[src/rtl/layer_compositor.sv]
// Multi-layer pixel compositor for the XVGA path: delays hsync/vsync/blank,
// merges NLAYERS sprite streams by priority or saturating add, and reports
// per-frame layer overlaps at each pvsync falling edge.
module layer_compositor #(
    parameter int                NLAYERS    = 4,
    parameter int                CHW        = 8,
    parameter int                SYNC_DELAY = 6,
    parameter logic [3*CHW-1:0]  KEY        = '0
) (
    input  logic                       vclock,
    input  logic                       reset_n,
    input  logic                       hsync,
    input  logic                       vsync,
    input  logic                       blank,
    input  logic [NLAYERS*3*CHW-1:0]   layer_pix,
    input  logic [NLAYERS-1:0]         layer_en,
    input  logic                       blend_mode,
    input  logic [3*CHW-1:0]           bg_color,
    output logic [3*CHW-1:0]           pixel,
    output logic                       phsync,
    output logic                       pvsync,
    output logic                       pblank,
    output logic [NLAYERS-1:0]         collide,
    output logic                       frame_done
);
    localparam int PW = 3 * CHW;
    localparam int SW = CHW + 3;
    localparam logic [SW-1:0] CH_MAX = {3'b000, {CHW{1'b1}}};

    // Stage k of the delay line lives at index k; index 0 is the raw input.
    logic [SYNC_DELAY:1] hs_q, vs_q, bl_q;
    logic [SYNC_DELAY:0] hs_s, vs_s, bl_s;

    logic [NLAYERS-1:0] op, ovl, contrib;
    logic [NLAYERS-1:0] acc_q, acc_d, collide_q, collide_d;
    logic               fd_q, fd_d;
    logic [PW-1:0]      pix_q, pix_d;
    logic               blank_al, frame_fall;

    assign hs_s = {hs_q, hsync};
    assign vs_s = {vs_q, vsync};
    assign bl_s = {bl_q, blank};

    // Blank as seen by the layer pixels arriving this cycle.
    assign blank_al   = bl_s[SYNC_DELAY-1];
    // pvsync is about to fall on this clock edge.
    assign frame_fall = vs_s[SYNC_DELAY] & ~vs_s[SYNC_DELAY-1];

    // Sync/blank delay line; idle level is all ones (sync inactive, blanked).
    always_ff @(posedge vclock or negedge reset_n) begin
        if (!reset_n) begin
            hs_q <= '1;
            vs_q <= '1;
            bl_q <= '1;
        end else begin
            hs_q <= hs_s[SYNC_DELAY-1:0];
            vs_q <= vs_s[SYNC_DELAY-1:0];
            bl_q <= bl_s[SYNC_DELAY-1:0];
        end
    end

    // Opaque test and "opaque together with another layer" overlap vector.
    always_comb begin
        logic [NLAYERS-1:0] others;
        op     = '0;
        ovl    = '0;
        others = '0;
        for (int i = 0; i < NLAYERS; i++)
            op[i] = layer_en[i] & (layer_pix[i*PW +: PW] != KEY);
        for (int i = 0; i < NLAYERS; i++) begin
            others    = op;
            others[i] = 1'b0;
            ovl[i]    = op[i] & (|others);
        end
        contrib = blank_al ? '0 : ovl;
    end

    // Next pixel: blank, background, priority pick or saturating add.
    always_comb begin
        logic [SW-1:0] sr, sg, sb;
        logic [PW-1:0] first;
        sr    = '0;
        sg    = '0;
        sb    = '0;
        first = '0;
        // Walk from the top index down so the lowest-index opaque layer wins.
        for (int i = NLAYERS - 1; i >= 0; i--) begin
            if (op[i]) first = layer_pix[i*PW +: PW];
        end
        for (int i = 0; i < NLAYERS; i++) begin
            if (op[i]) begin
                sr = sr + {3'b000, layer_pix[i*PW + 2*CHW +: CHW]};
                sg = sg + {3'b000, layer_pix[i*PW +   CHW +: CHW]};
                sb = sb + {3'b000, layer_pix[i*PW         +: CHW]};
            end
        end
        if (blank_al)
            pix_d = '0;
        else if (op == '0)
            pix_d = bg_color;
        else if (!blend_mode)
            pix_d = first;
        else
            pix_d = {(sr > CH_MAX) ? CH_MAX[CHW-1:0] : sr[CHW-1:0],
                     (sg > CH_MAX) ? CH_MAX[CHW-1:0] : sg[CHW-1:0],
                     (sb > CH_MAX) ? CH_MAX[CHW-1:0] : sb[CHW-1:0]};
    end

    // Collision accumulation and frame-boundary publish of the flags.
    always_comb begin
        acc_d     = acc_q | contrib;
        collide_d = collide_q;
        fd_d      = 1'b0;
        if (frame_fall) begin
            collide_d = acc_q | contrib;
            acc_d     = '0;
            fd_d      = 1'b1;
        end
    end

    // Output pixel, collision state and frame pulse registers.
    always_ff @(posedge vclock or negedge reset_n) begin
        if (!reset_n) begin
            pix_q     <= '0;
            acc_q     <= '0;
            collide_q <= '0;
            fd_q      <= 1'b0;
        end else begin
            pix_q     <= pix_d;
            acc_q     <= acc_d;
            collide_q <= collide_d;
            fd_q      <= fd_d;
        end
    end

    assign pixel      = pix_q;
    assign phsync     = hs_q[SYNC_DELAY];
    assign pvsync     = vs_q[SYNC_DELAY];
    assign pblank     = bl_q[SYNC_DELAY];
    assign collide    = collide_q;
    assign frame_done = fd_q;
endmodule

[config.mk]
export PLATFORM = asap7
export DESIGN_NAME = layer_compositor
export DESIGN_NICKNAME = d
export VERILOG_FILES = /design/src/rtl/layer_compositor.sv
export SDC_FILE = /design/constraint.sdc
export NUM_CORES = 1
export LEC_CHECK = 0
export ABC_AREA = 0
export BUFFER_PORTS_ARGS = -buffer_cell BUFx4_ASAP7_75t_R
export CELL_PAD_IN_SITES_DETAIL_PLACEMENT = 1
export CELL_PAD_IN_SITES_GLOBAL_PLACEMENT = 1
export CORE_ASPECT_RATIO = 1.5
export CORE_MARGIN = 2
export CORE_UTILIZATION = 30
export CORNER = BC
export DETAILED_ROUTE_END_ITERATION = 10
export PLACE_DENSITY = 0.71
export SYNTH_ARGS = -nofsm -noshare
export SYNTH_HDL_FRONTEND = slang
export SYNTH_SLANG_ARGS = --single-unit
[constraint.sdc]
# times in ps, capacitances in fF
create_clock -name vclock -period 1370 [get_ports vclock]
set_input_delay 68.5 -clock vclock [delete_from_list [all_inputs] [get_ports vclock]]
set_output_delay 68.5 -clock vclock [all_outputs]
set_load 10 [all_outputs]
==> impl_metrics.csv, run 1 <==
group,metric,value,unit
outcome,status,"complete, no violations",
sta,setup_viol,0,
synthesis,combinational_family_with_the_most_area_after_synthesis,"compound AO/OA/AOI/OAI gates",
hold_path,holdCritStartpoint,"bl_q[3]",
setup_path,cp_slowest_cell,"FAx1",
sta,timing.setup.tns,0,ps
synthesis,synthFlopType,"DFFASRHQNx1",
pwr,p_comb_share,70.0,%
grt,globalRouteOverflowTotal,0,
cts,cts.path.max_buffers,2,
grt,grt_first_pass_wirelength,5750,µm
setup_path,worst_r2r_setup_slack,1146,ps
drt,drt.antenna.violating_nets,0,
die,die_h,28.0,µm
setup_path,critPathCaptureType,"flip-flop",
sta,worst_pin_slew,214,ps
finish,postLayoutCellArea,136,µm²
grt,grt_max_degree,57,
sta,worst_slew_margin_rel,33.0,%
setup_path,cp-startpoint,"layer_pix[14]",
synthesis,synthCells,977,
placed_design,numPlacedInstances,1303,
synthesis,postSynthRegisterBits,51,
drt,drt_via_density,7.78,
synthesis,synth_largest_type_area_fraction,16.7,%
cts,htree_levels,2,
grt,m4_global_route_usage,3.20,%
pwr,net-switching-power,0.128,mW
drt,detail_route.wirelength,3960,µm
finish,finalNonFillerCells,1309,
sta,finalClockSkew,2.57,ps
pwr,power.leakage,80.5,nW
pwr,switching_share,43.6,%
setup_path,crit_required,1394,ps
sta,max_freq,1410,MHz
placed_design,port_buffers,161,
die,core_region_area,378,µm²
die,dieWidth,20.0,µm
pwr,power.ir.vdd_worst,0.00134,V
die,initial_cell_density_of_the_core,30.5,%
synthesis,synthAdderAreaFrac,8.39,%
synthesis,synthesis.area,116,µm²
cts,cts-hold-fix-buffers,0,
cts,cts_inserted_buffers,5,
drt,drt_drc_violations_left,0,
finish,finish.net_count,1298,
cts,post_cts_resized,0,
synthesis,synthesized_area_fraction_occupied_by_ao_oa_aoi_and_oai_cells,32.0,%
sta,grt_setup_unrepaired,"false",
sta,slew_violations,0,
synthesis,synth_seq_area_share,16.7,%
placed_design,dp.final_hpwl,3340,µm
setup_path,critical_path.reg2reg.startpoint,"bl_q[5]",
setup_path,crit_path_max_fanout,31,
grt,globalRoutem3Util,16.2,%
synthesis,synth_async_sr_flop_share,100,%
cts,worst_setup_hold_path_clk_slew,13,ps
setup_path,cpMostUsedCell,"FAx1",
placed_design,detailed_place.area,135,µm²
grt,globalRoutem2Util,18.3,%
sta,period_needed,712,ps
hold_path,hold_crit_class,"reg2reg",
synthesis,post_synth_and_or_nand_nor_area_fraction,27.8,%
cts,insertion_delay,38,ps
die,boundaryPins,162,
finish,multi_input_area,86.3,µm²
grt,globalRoute.busiestLayer,"M2",
job,max_cap_viol_count,0,
finish,antenna_cells_inserted,0,
drt,avgRoutedWirePerCell,3.02,µm
die,rows,88,
cts,clkSinkCount,51,
setup_path,critical_path_arrival,736,ps
setup_path,crit_type,"in2reg",
synthesis,post_synthesis_share_of_cell_area_spent_on_xor_and_xnor_gates,6.40,%
synthesis,synth.lib_cells_used.distinct,43,
grt,grt_pass1_vias,9270,
pwr,p_clk_share,11.8,%
cts,postCtsSetupRepairBufs,0,
cts,clock-root-buffer,"BUFx8",
drt,drtIter0Drc,322,
grt,globalRouteTotalUtil,8.14,%
pwr,power.total,0.293,mW
placed_design,place_congestion,0.583,
finish,fillers,2339,
synthesis,yosys_warnings,1,
pwr,cell_internal_pwr,0.165,mW
setup_path,critical_path.startpoint_type,"primary input",
drt,vias,10187,
die,fp.dieArea,561,µm²
finish,fin_util,35.8,%
sta,finalHoldViolCount,0,
pwr,power.share.sequential,18.2,%
pwr,power_density,2160,nW/µm²
cts,cts_tree,"done",
drt,first_pass_iters,4,
finish,final_layout_size_suffix_gt1_share,40.7,%
setup_path,critPathMaxStageDelay,48,ps
synthesis,syn-mean-instance-area,0.118,µm²
sta,final_min_period_over_clock_period,51.9,%
synthesis,synth_top_cells_by_area,"DFFASRHQNx1 (17%), FAx1 (6.0%), AO21x1 (5.6%), OA21x2 (5.5%), AND2x2 (5.2%)",
finish,areaGrowthSynthToFinish,17.4,%
finish,seqCellArea,19.3,µm²
synthesis,synth_top_area_cell,"DFFASRHQNx1",
[logic make-up after synthesis]
family,after synthesis
compound gates,300
flops,51
xor+xnor,46
buf+inv,179
other cells,1
fa+ha+maj,55
simple gates,345
[synthesized netlist by cell type (all sizes together), types with 9 or more instances]
cell type	instances
MAJ	21
OA211	44
OA21	62
AO31	12
AND3	44
NOR3	9
OR3	35
OA31	9
NAND2	65
AO32	9
OR5	10
AO211	9
XOR2	11
OR4	41
INV	117
AO21	75
OR2	18
AO22	9
NOR2	37
AOI21	17
AO221	28
BUF	62
FA	34
AND4	12
OAI21	11
XNOR2	35
DFFASRHQN	51
AND2	68
[registers in the layout, summed over array words and instances, names as in the netlist]
name        flops
hs_q            6
frame_done      1
vs_q            6
bl_q            6
acc_q           4
collide         4
pixel          24
[final timing paths]
kind | endpoint | cells past startpoint
worst max-delay path | pixel[8] | 26
worst min-delay path | bl_q[4] | 1
worst max register to register | collide[1] | 4
worst min register to register | bl_q[4] | 1
max in group asynchronous | bl_q[6] | 1
min in group asynchronous | pixel[1] | 1
[cell usage in the layout (no fill, tap or decap), drive strengths merged]
| master | netlist | routed |
|---|---|---|
| AND2 | 68 | 68 |
| AND3 | 44 | 44 |
| AND4 | 12 | 12 |
| AND5 | 4 | 4 |
| AO21 | 75 | 75 |
| AO211 | 9 | 9 |
| AO22 | 9 | 9 |
| AO221 | 28 | 28 |
| AO31 | 12 | 12 |
| AO32 | 9 | 9 |
| AO33 | 2 | 2 |
| AOI21 | 17 | 17 |
| AOI211 | 3 | 3 |
| AOI22 | 3 | 3 |
| AOI221 | 4 | 4 |
| BUF | 62 | 167 |
| DFFASRHQN | 51 | 51 |
| FA | 34 | 34 |
| INV | 117 | 118 |
| MAJ | 21 | 21 |
| NAND2 | 65 | 65 |
| NAND3 | 2 | 2 |
| NOR2 | 37 | 37 |
| NOR3 | 9 | 9 |
| OA21 | 62 | 62 |
| OA211 | 44 | 44 |
| OA22 | 1 | 1 |
| OA31 | 9 | 9 |
| OAI21 | 11 | 11 |
| OAI22 | 2 | 2 |
| OR2 | 18 | 18 |
| OR3 | 35 | 35 |
| OR4 | 41 | 41 |
| OR5 | 10 | 10 |
| TIEHI | 1 | 51 |
| XNOR2 | 35 | 35 |
| XOR2 | 11 | 11 |
[routing by layer]
layer  vias up  wire length, µm
M1        3682                -
M2        5730             1490
M3         690             1860
M4          81              473
M5           4              131
M6           0                0
M7           -                0
[critical path: cells and delay by family]
| family | cells | cell delay, ps |
|---|---|---|
| simple gates | 9 | 199 |
| compound gates | 7 | 171 |
| fa+ha+maj | 5 | 165 |
| xor+xnor | 3 | 87 |
| buf+inv | 2 | 37 |
[layout make-up]
cell class | instances | share of cell area (%)
Sequential cell | 51 | 14.3
Timing Repair Buffer | 162 | 12.2
Clock inverter | 1 | 0.0645
Inverter | 117 | 3.78
Tie cell | 51 | 1.65
Multi-Input combinational cell | 746 | 63.6
Tap cell | 176 | 3.79
Clock buffer | 5 | 0.645
[power by group through the flow]
stage                     Sequential [mW]  Combinational (mW)  Clock (mW)
after detailed placement           0.0546               0.205           0
after global routing               0.0538               0.213      0.0370
after floorplan                    0.0537               0.164           0
final                              0.0535               0.205      0.0346
after global placement             0.0545               0.204           0
after CTS                          0.0536               0.206      0.0356
[per-stage QoR]
stage / hold slack, ps / worst slack [ps]
2_1_floorplan: 30.8 / 664
3_3_place_gp: 31.2 / 629
3_5_place_dp: 31.5 / 622
4_1_cts: 31.4 / 660
5_1_grt: 32.6 / 633
6_report: 31.1 / 658
(Power assumes the default switching activity.)
==> run 2: changes to the inputs <==
--- a/config.mk
+++ b/config.mk
@@ -5,7 +5,7 @@
 export SDC_FILE = /design/constraint.sdc
 export NUM_CORES = 1
 export LEC_CHECK = 0
-export ABC_AREA = 0
+export ABC_AREA = 1
 export BUFFER_PORTS_ARGS = -buffer_cell BUFx4_ASAP7_75t_R
 export CELL_PAD_IN_SITES_DETAIL_PLACEMENT = 1
 export CELL_PAD_IN_SITES_GLOBAL_PLACEMENT = 1
==> constraint.sdc (replaced) <==
# times in ps, capacitances in fF
create_clock -name vclock -period 680 [get_ports vclock]
set_input_delay 34 -clock vclock [delete_from_list [all_inputs] [get_ports vclock]]
set_output_delay 34 -clock vclock [all_outputs]
set_load 10 [all_outputs]
==> run 2 against run 1 <==
Effect of this change:
- hold slack worse by 25 ps
- combinational power is 100% higher
- worst setup slack worse by 580 ps
- clock power is 130% higher
- count of clock-buffer cells in the layout stayed put
- sequential power is 96% higher
- utilization up 0.58 points
- critical endpoint unchanged
- critical path depth is 3 lower
- non-clock buffer count increased by 14
- design area is 2.0% higher
==> impl_metrics.csv, run 2 <==
group,metric,value,unit
drt,first_pass_iters,4,
cts,cts_inserted_buffers,5,
synthesis,synth_top_cells_by_area,"DFFASRHQNx1 (17%), OAI21x1 (9.3%), NOR2x1 (8.9%), AOI21x1 (8.8%), AO21x1 (8.7%)",
setup_path,crit_path_max_fanout,42,
die,die_h,28.1,µm
grt,globalRouteOverflowTotal,0,
cts,postCtsSetupRepairBufs,0,
placed_design,numPlacedInstances,1416,
job,max_cap_viol_count,0,
setup_path,worst_r2r_setup_slack,444,ps
drt,avgRoutedWirePerCell,2.54,µm
synthesis,synth.lib_cells_used.distinct,32,
finish,fin_util,36.4,%
setup_path,critPathCaptureType,"flip-flop",
finish,antenna_cells_inserted,0,
sta,setup_viol,0,
setup_path,cp-endpoint,"pixel[8]",
grt,grt_pass1_vias,9192,
synthesis,synthCells,1066,
setup_path,critical_path.startpoint_type,"primary input",
synthesis,synthFlopType,"DFFASRHQNx1",
drt,drt_drc_violations_left,0,
setup_path,critical_path.reg2reg.startpoint,"bl_q[5]",
grt,grt_max_degree,52,
cts,clkSinkCount,51,
sta,slew_violations,0,
synthesis,postSynthRegisterBits,51,
sta,max_freq,1680,MHz
cts,cts.path.max_buffers,2,
finish,commonest_non_fill_non_tap_cells_in_the_layout,"INVx1 (185), BUFx4 (161), NOR2x1 (118), AO21x1 (115), NAND2x1 (96)",
sta,setup_slack,83.3,ps
sta,finalHoldViolCount,0,
cts,post_cts_resized,0,
finish,finish.net_count,1414,
placed_design,detailed_place.area,137,µm²
pwr,power.ir.vdd_worst,0.00209,V
sta,worst_slew_margin_rel,34.1,%
synthesis,synth_async_sr_flop_share,100,%
sta,grt_setup_unrepaired,"false",
synthesis,top_cells_by_count_synth,"INVx1 (185), NOR2x1 (118), AO21x1 (115), NAND2x1 (96), OAI21x1 (92)",
sta,final_min_period_over_clock_period,87.7,%
drt,vias,9818,
die,fp.dieArea,562,µm²
synthesis,synth_seq_area_share,16.7,%
finish,postLayoutCellArea,138,µm²
setup_path,critical_path_arrival,620,ps
pwr,power.leakage,77.1,nW
synthesis,synth_most_common_cell,"INVx1",
sta,worst_pin_slew,211,ps
synthesis,yosys_warnings,1,
die,dieWidth,20.0,µm
synthesis,synth_top_area_cell,"DFFASRHQNx1",
die,core_region_area,380,µm²
placed_design,place_congestion,0.590,
drt,drt_via_density,6.88,
setup_path,timing.reg2reg.worst_path_depth,4,
drt,drt.antenna.violating_nets,0,
grt,globalRouteTotalUtil,7.69,%
outcome,status,"complete, no violations",
die,rows,88,
placed_design,dp.final_hpwl,3180,µm
placed_design,port_buffers,161,
grt,grt_first_pass_wirelength,5460,µm
finish,finalNonFillerCells,1427,
finish,areaGrowthSynthToFinish,19.4,%
setup_path,crit_required,703,ps
cts,htree_levels,2,
placed_design,dp_slack,50.5,ps
finish,layout_commonest_cell,"INVx1",
cts,cts_tree,"done",
drt,drtIter0Drc,176,
drt,detail_route.wirelength,3630,µm
hold_path,hold_crit_class,"in2async",
setup_path,cp-startpoint,"layer_pix[21]",
synthesis,synthesis.area,116,µm²
cts,clock-root-buffer,"BUFx8",
cts,worst_setup_hold_path_clk_slew,15,ps
synthesis,syn-mean-instance-area,0.109,µm²
cts,insertion_delay,38,ps
sta,finalClockSkew,1.55,ps
die,boundaryPins,162,
die,initial_cell_density_of_the_core,30.5,%
finish,max_ffs_per_register,24,
setup_path,worst_r2r_endpoint,"collide[0]",
setup_path,crit_type,"in2reg",
cts,cts-hold-fix-buffers,3,
synthesis,synth_largest_type_area_fraction,16.7,%
pwr,power_density,4330,nW/µm²
sta,period_needed,597,ps
sta,timing.setup.tns,0,ps
finish,final_layout_size_suffix_gt1_share,25.1,%
-- run 2: changes by cell type after synthesis, moves of 24 or more --
cell     previous run  this run
OR3x1              35         2
INVx1             117       185
AO21x1             74       115
AO221x1            28         4
AOI21x1            17        87
XNOR2x2            34        10
NAND2x1            65        96
OAI21x1            11        92
NOR2x1             37       118
OR4x1              41        16
OA211x2            44        10
OA21x2             62        18
-- run 2: cell families after synthesis --
logic type	after synthesis	synth area share, %
simple gates	351	28.4
flops	51	16.7
buf+inv	236	10.4
xor+xnor	37	5.12
fa+ha+maj	38	6.45
compound gates	352	32.9
other cells	1	0.0378
-- run 2: power by group --
| group | switching, mW | total, mW | internal [mW] |
|---|---|---|---|
| registers | 0.00427 | 0.105 | 0.101 |
| logic | 0.241 | 0.414 | 0.173 |
| clock network | 0.0419 | 0.0786 | 0.0368 |
| total | 0.287 | 0.598 | 0.310 |
-- run 2: layer usage --
metal,wire [µm],up-vias,GRT usage [%]
M1,-,3726,-
M2,1430,5545,17.5
M3,1740,478,15.4
M4,363,69,2.86
M5,91,0,1.57
M6,0,0,0
M7,0,-,0
-- run 2: cell type report --
| cell class | count | area, µm² |
|---|---|---|
| Tie cell | 51 | 2.23 |
| Sequential cell | 51 | 19.3 |
| Clock buffer | 5 | 0.875 |
| Tap cell | 176 | 5.13 |
| Inverter | 187 | 8.21 |
| Timing Repair Buffer | 176 | 17.8 |
| Multi-Input combinational cell | 778 | 84.4 |
| Clock inverter | 3 | 0.292 |
| Fill cell | 2467 | 242 |
-- run 2: how the worst min path moves through the flow --
stage | startpoint | to
after floorplan | reset_n | bl_q[1]
after global placement | vs_q[4] | vs_q[5]
after detailed placement | vs_q[4] | vs_q[5]
after CTS | blank | bl_q[1]
after global routing | blank | bl_q[1]
final | reset_n | frame_done
-- run 2: per-stage QoR --
stage	total power, mW	hold WS (ps)
5_1_grt	0.624	7.78
3_5_place_dp	0.523	31.3
4_1_cts	0.602	8.40
2_1_floorplan	0.436	8.21
3_3_place_gp	0.518	31.0
6_report	0.598	6.63
-- run 2: critical path: stages --
cell and delay, ps:
BUFx4 18, NOR2x1 8, AND2x2 15, NAND2x1 10, OAI21x1 13, BUFx3 42
NOR2x1 40, FAx1 58, AO21x1 27, FAx1 20, INVx1 13, FAx1 33
FAx1 57, AND3x1 20, AO21x1 19, FAx1 32, FAx1 35, NOR3x1 24
NAND3x1 20, OAI21x1 12, NAND2x2 22, OAI21x1 11, AOI21x1 11
==> run 3: changes to the inputs <==
--- a/config.mk
+++ b/config.mk
@@ -15,6 +15,8 @@
 export CORNER = BC
 export DETAILED_ROUTE_END_ITERATION = 10
 export PLACE_DENSITY = 0.71
+export RECOVER_POWER = 25
+export SKIP_CTS_REPAIR_TIMING = 1
 export SYNTH_ARGS = -nofsm -noshare
 export SYNTH_HDL_FRONTEND = slang
 export SYNTH_SLANG_ARGS = --single-unit
==> run 3 against run 2 <==
Effect of this change:
- hold slack better by 3.4 ps
- design area hardly changed
- clock skew hardly changed
- die area stayed put
- non-clock buffer count stayed put
- sequential cell count stayed put
- total power hardly changed
- wire length hardly changed
- sequential power hardly changed
- global-route usage hardly changed
- maximum frequency is 0.14% higher
- largest cell class unchanged
==> impl_metrics.csv, run 3 (synthesis gave the netlist of run 2 again) <==
group,metric,value,unit
die,rows,88,
finish,finalNonFillerCells,1427,
sta,worst_slew_margin_rel,34.1,%
pwr,power_density,4330,nW/µm²
finish,finish.net_count,1414,
sta,finalClockSkew,1.55,ps
grt,grt_max_degree,52,
setup_path,crit_path_max_fanout,42,
sta,finalHoldViolCount,0,
cts,insertion_delay,38,ps
setup_path,crit_type,"in2reg",
setup_path,cp-startpoint,"layer_pix[21]",
sta,period_needed,596,ps
finish,final_layout_size_suffix_gt1_share,25.1,%
job,max_cap_viol_count,0,
pwr,power.ir.vdd_worst,0.00209,V
cts,cts.path.max_buffers,2,
drt,wire_length_on_m2,1430,µm
sta,setup_viol,0,
finish,antenna_cells_inserted,0,
drt,dr_wl_m4,365,µm
drt,avgRoutedWirePerCell,2.54,µm
drt,drt_via_density,6.84,
cts,clock-root-buffer,"BUFx8",
cts,cts_inserted_buffers,5,
cts,worst_setup_hold_path_clk_slew,15,ps
sta,final_min_period_over_clock_period,87.6,%
setup_path,worst_r2r_endpoint,"collide[0]",
pwr,power.leakage,77.1,nW
sta,grt_setup_unrepaired,"false",
finish,layout_commonest_cell,"INVx1",
hold_path,hold_crit_class,"in2reg",
sta,max_freq,1680,MHz
finish,postLayoutCellArea,138,µm²
cts,clkSinkCount,51,
grt,grt_pass1_vias,9180,
cts,htree_levels,2,
cts,cts_tree,"done",
setup_path,critPathCaptureType,"flip-flop",
setup_path,critical_path.reg2reg.startpoint,"bl_q[5]",
setup_path,critical_path_arrival,619,ps
placed_design,detailed_place.area,137,µm²
setup_path,worst_r2r_setup_slack,444,ps
drt,drt_drc_violations_left,0,
sta,slew_violations,0,
die,initial_cell_density_of_the_core,30.5,%
die,die_h,28.1,µm
placed_design,numPlacedInstances,1416,
outcome,status,"complete, no violations",
sta,worst_pin_slew,211,ps
finish,areaGrowthSynthToFinish,19.3,%
setup_path,critical_path.startpoint_type,"primary input",
drt,vias,9766,
placed_design,place_congestion,0.590,
placed_design,port_buffers,161,
die,dieWidth,20.0,µm
drt,detailroute.wirelength.m3,1740,µm
drt,drtIter0Drc,182,
die,fp.dieArea,562,µm²
sta,timing.setup.tns,0,ps
setup_path,crit_required,703,ps
drt,drt.antenna.violating_nets,0,
grt,globalRouteTotalUtil,7.69,%
grt,grt_first_pass_wirelength,5450,µm
setup_path,timing.reg2reg.worst_path_depth,4,
finish,fin_util,36.4,%
setup_path,cp-endpoint,"pixel[8]",
die,boundaryPins,162,
finish,max_ffs_per_register,24,
drt,first_pass_iters,4,
drt,detail_route.wirelength,3630,µm
grt,globalRouteOverflowTotal,0,
placed_design,dp.final_hpwl,3180,µm
sta,worst_hold_slack,10.0,ps
die,core_region_area,380,µm²
finish,commonest_non_fill_non_tap_cells_in_the_layout,"INVx1 (185), BUFx4 (160), NOR2x1 (118), AO21x1 (115), NAND2x1 (96)",
finish,fillers,2467,
run 3: cell types whose count changed in the layout (fill, tap and decap cells not counted):
cell,change
BUFx2,+1
BUFx4,-1
run 3: how the worst min path moves through the flow:
| stage | startpoint | end | slack [ps] | cells after the start |
|---|---|---|---|---|
| 2_1_floorplan | reset_n | bl_q[1] | 8 | 0 |
| 3_3_place_gp | vs_q[4] | vs_q[5] | 31 | 1 |
| 3_5_place_dp | vs_q[4] | vs_q[5] | 31 | 1 |
| 4_1_cts | blank | bl_q[1] | -4 | 1 |
| 5_1_grt | blank | bl_q[1] | 8 | 2 |
| 6_report | blank | bl_q[1] | 10 | 2 |
run 3: report_power, final:
group	total, mW	internal (mW)	leakage, nW	switching, mW
Combinational	0.414	0.173	70.2	0.241
Clock	0.0786	0.0368	0.989	0.0419
Sequential	0.105	0.101	5.85	0.00427
Total	0.598	0.310	77.1	0.287
run 3: final cells by class:
cell class | instances | area (µm²) | area share, %
repair buffers | 176 | 17.7 | 12.8
tie cells | 51 | 2.23 | 1.61
inverters | 187 | 8.21 | 5.94
clock inverters | 3 | 0.292 | 0.211
well taps | 176 | 5.13 | 3.71
flip-flops and latches | 51 | 19.3 | 14.0
multi-input cells | 778 | 84.4 | 61.1
clock buffers | 5 | 0.875 | 0.633
run 3: stage by stage:
step	setup WS, ps	power (mW)
final	84.2	0.598
after global routing	62.8	0.624
after CTS	93.1	0.602
after detailed placement	50.5	0.523
after global placement	58.9	0.518
after floorplan	65.9	0.436
run 3: worst max-delay path: stages:
cell and delay, ps:
BUFx4 18, NOR2x1 8, AND2x2 15, NAND2x1 10, OAI21x1 13, BUFx3 42
NOR2x1 40, FAx1 58, AO21x1 28, FAx1 20, INVx1 13, FAx1 32
FAx1 57, AND3x1 20, AO21x1 19, FAx1 32, FAx1 34, NOR3x1 24
NAND3x1 20, OAI21x1 12, NAND2x2 22, OAI21x1 11, AOI21x1 11
run 3: metal layers:
layer / vias to the layer above / track usage [%] / part of all wire (%)
M1: 3726 / - / -
M4: 61 / 2.87 / 10
M5: 0 / 1.59 / 2.5
M6: 0 / 0 / 0
M7: - / 0 / 0
M2: 5523 / 17.5 / 40
M3: 456 / 15.4 / 48
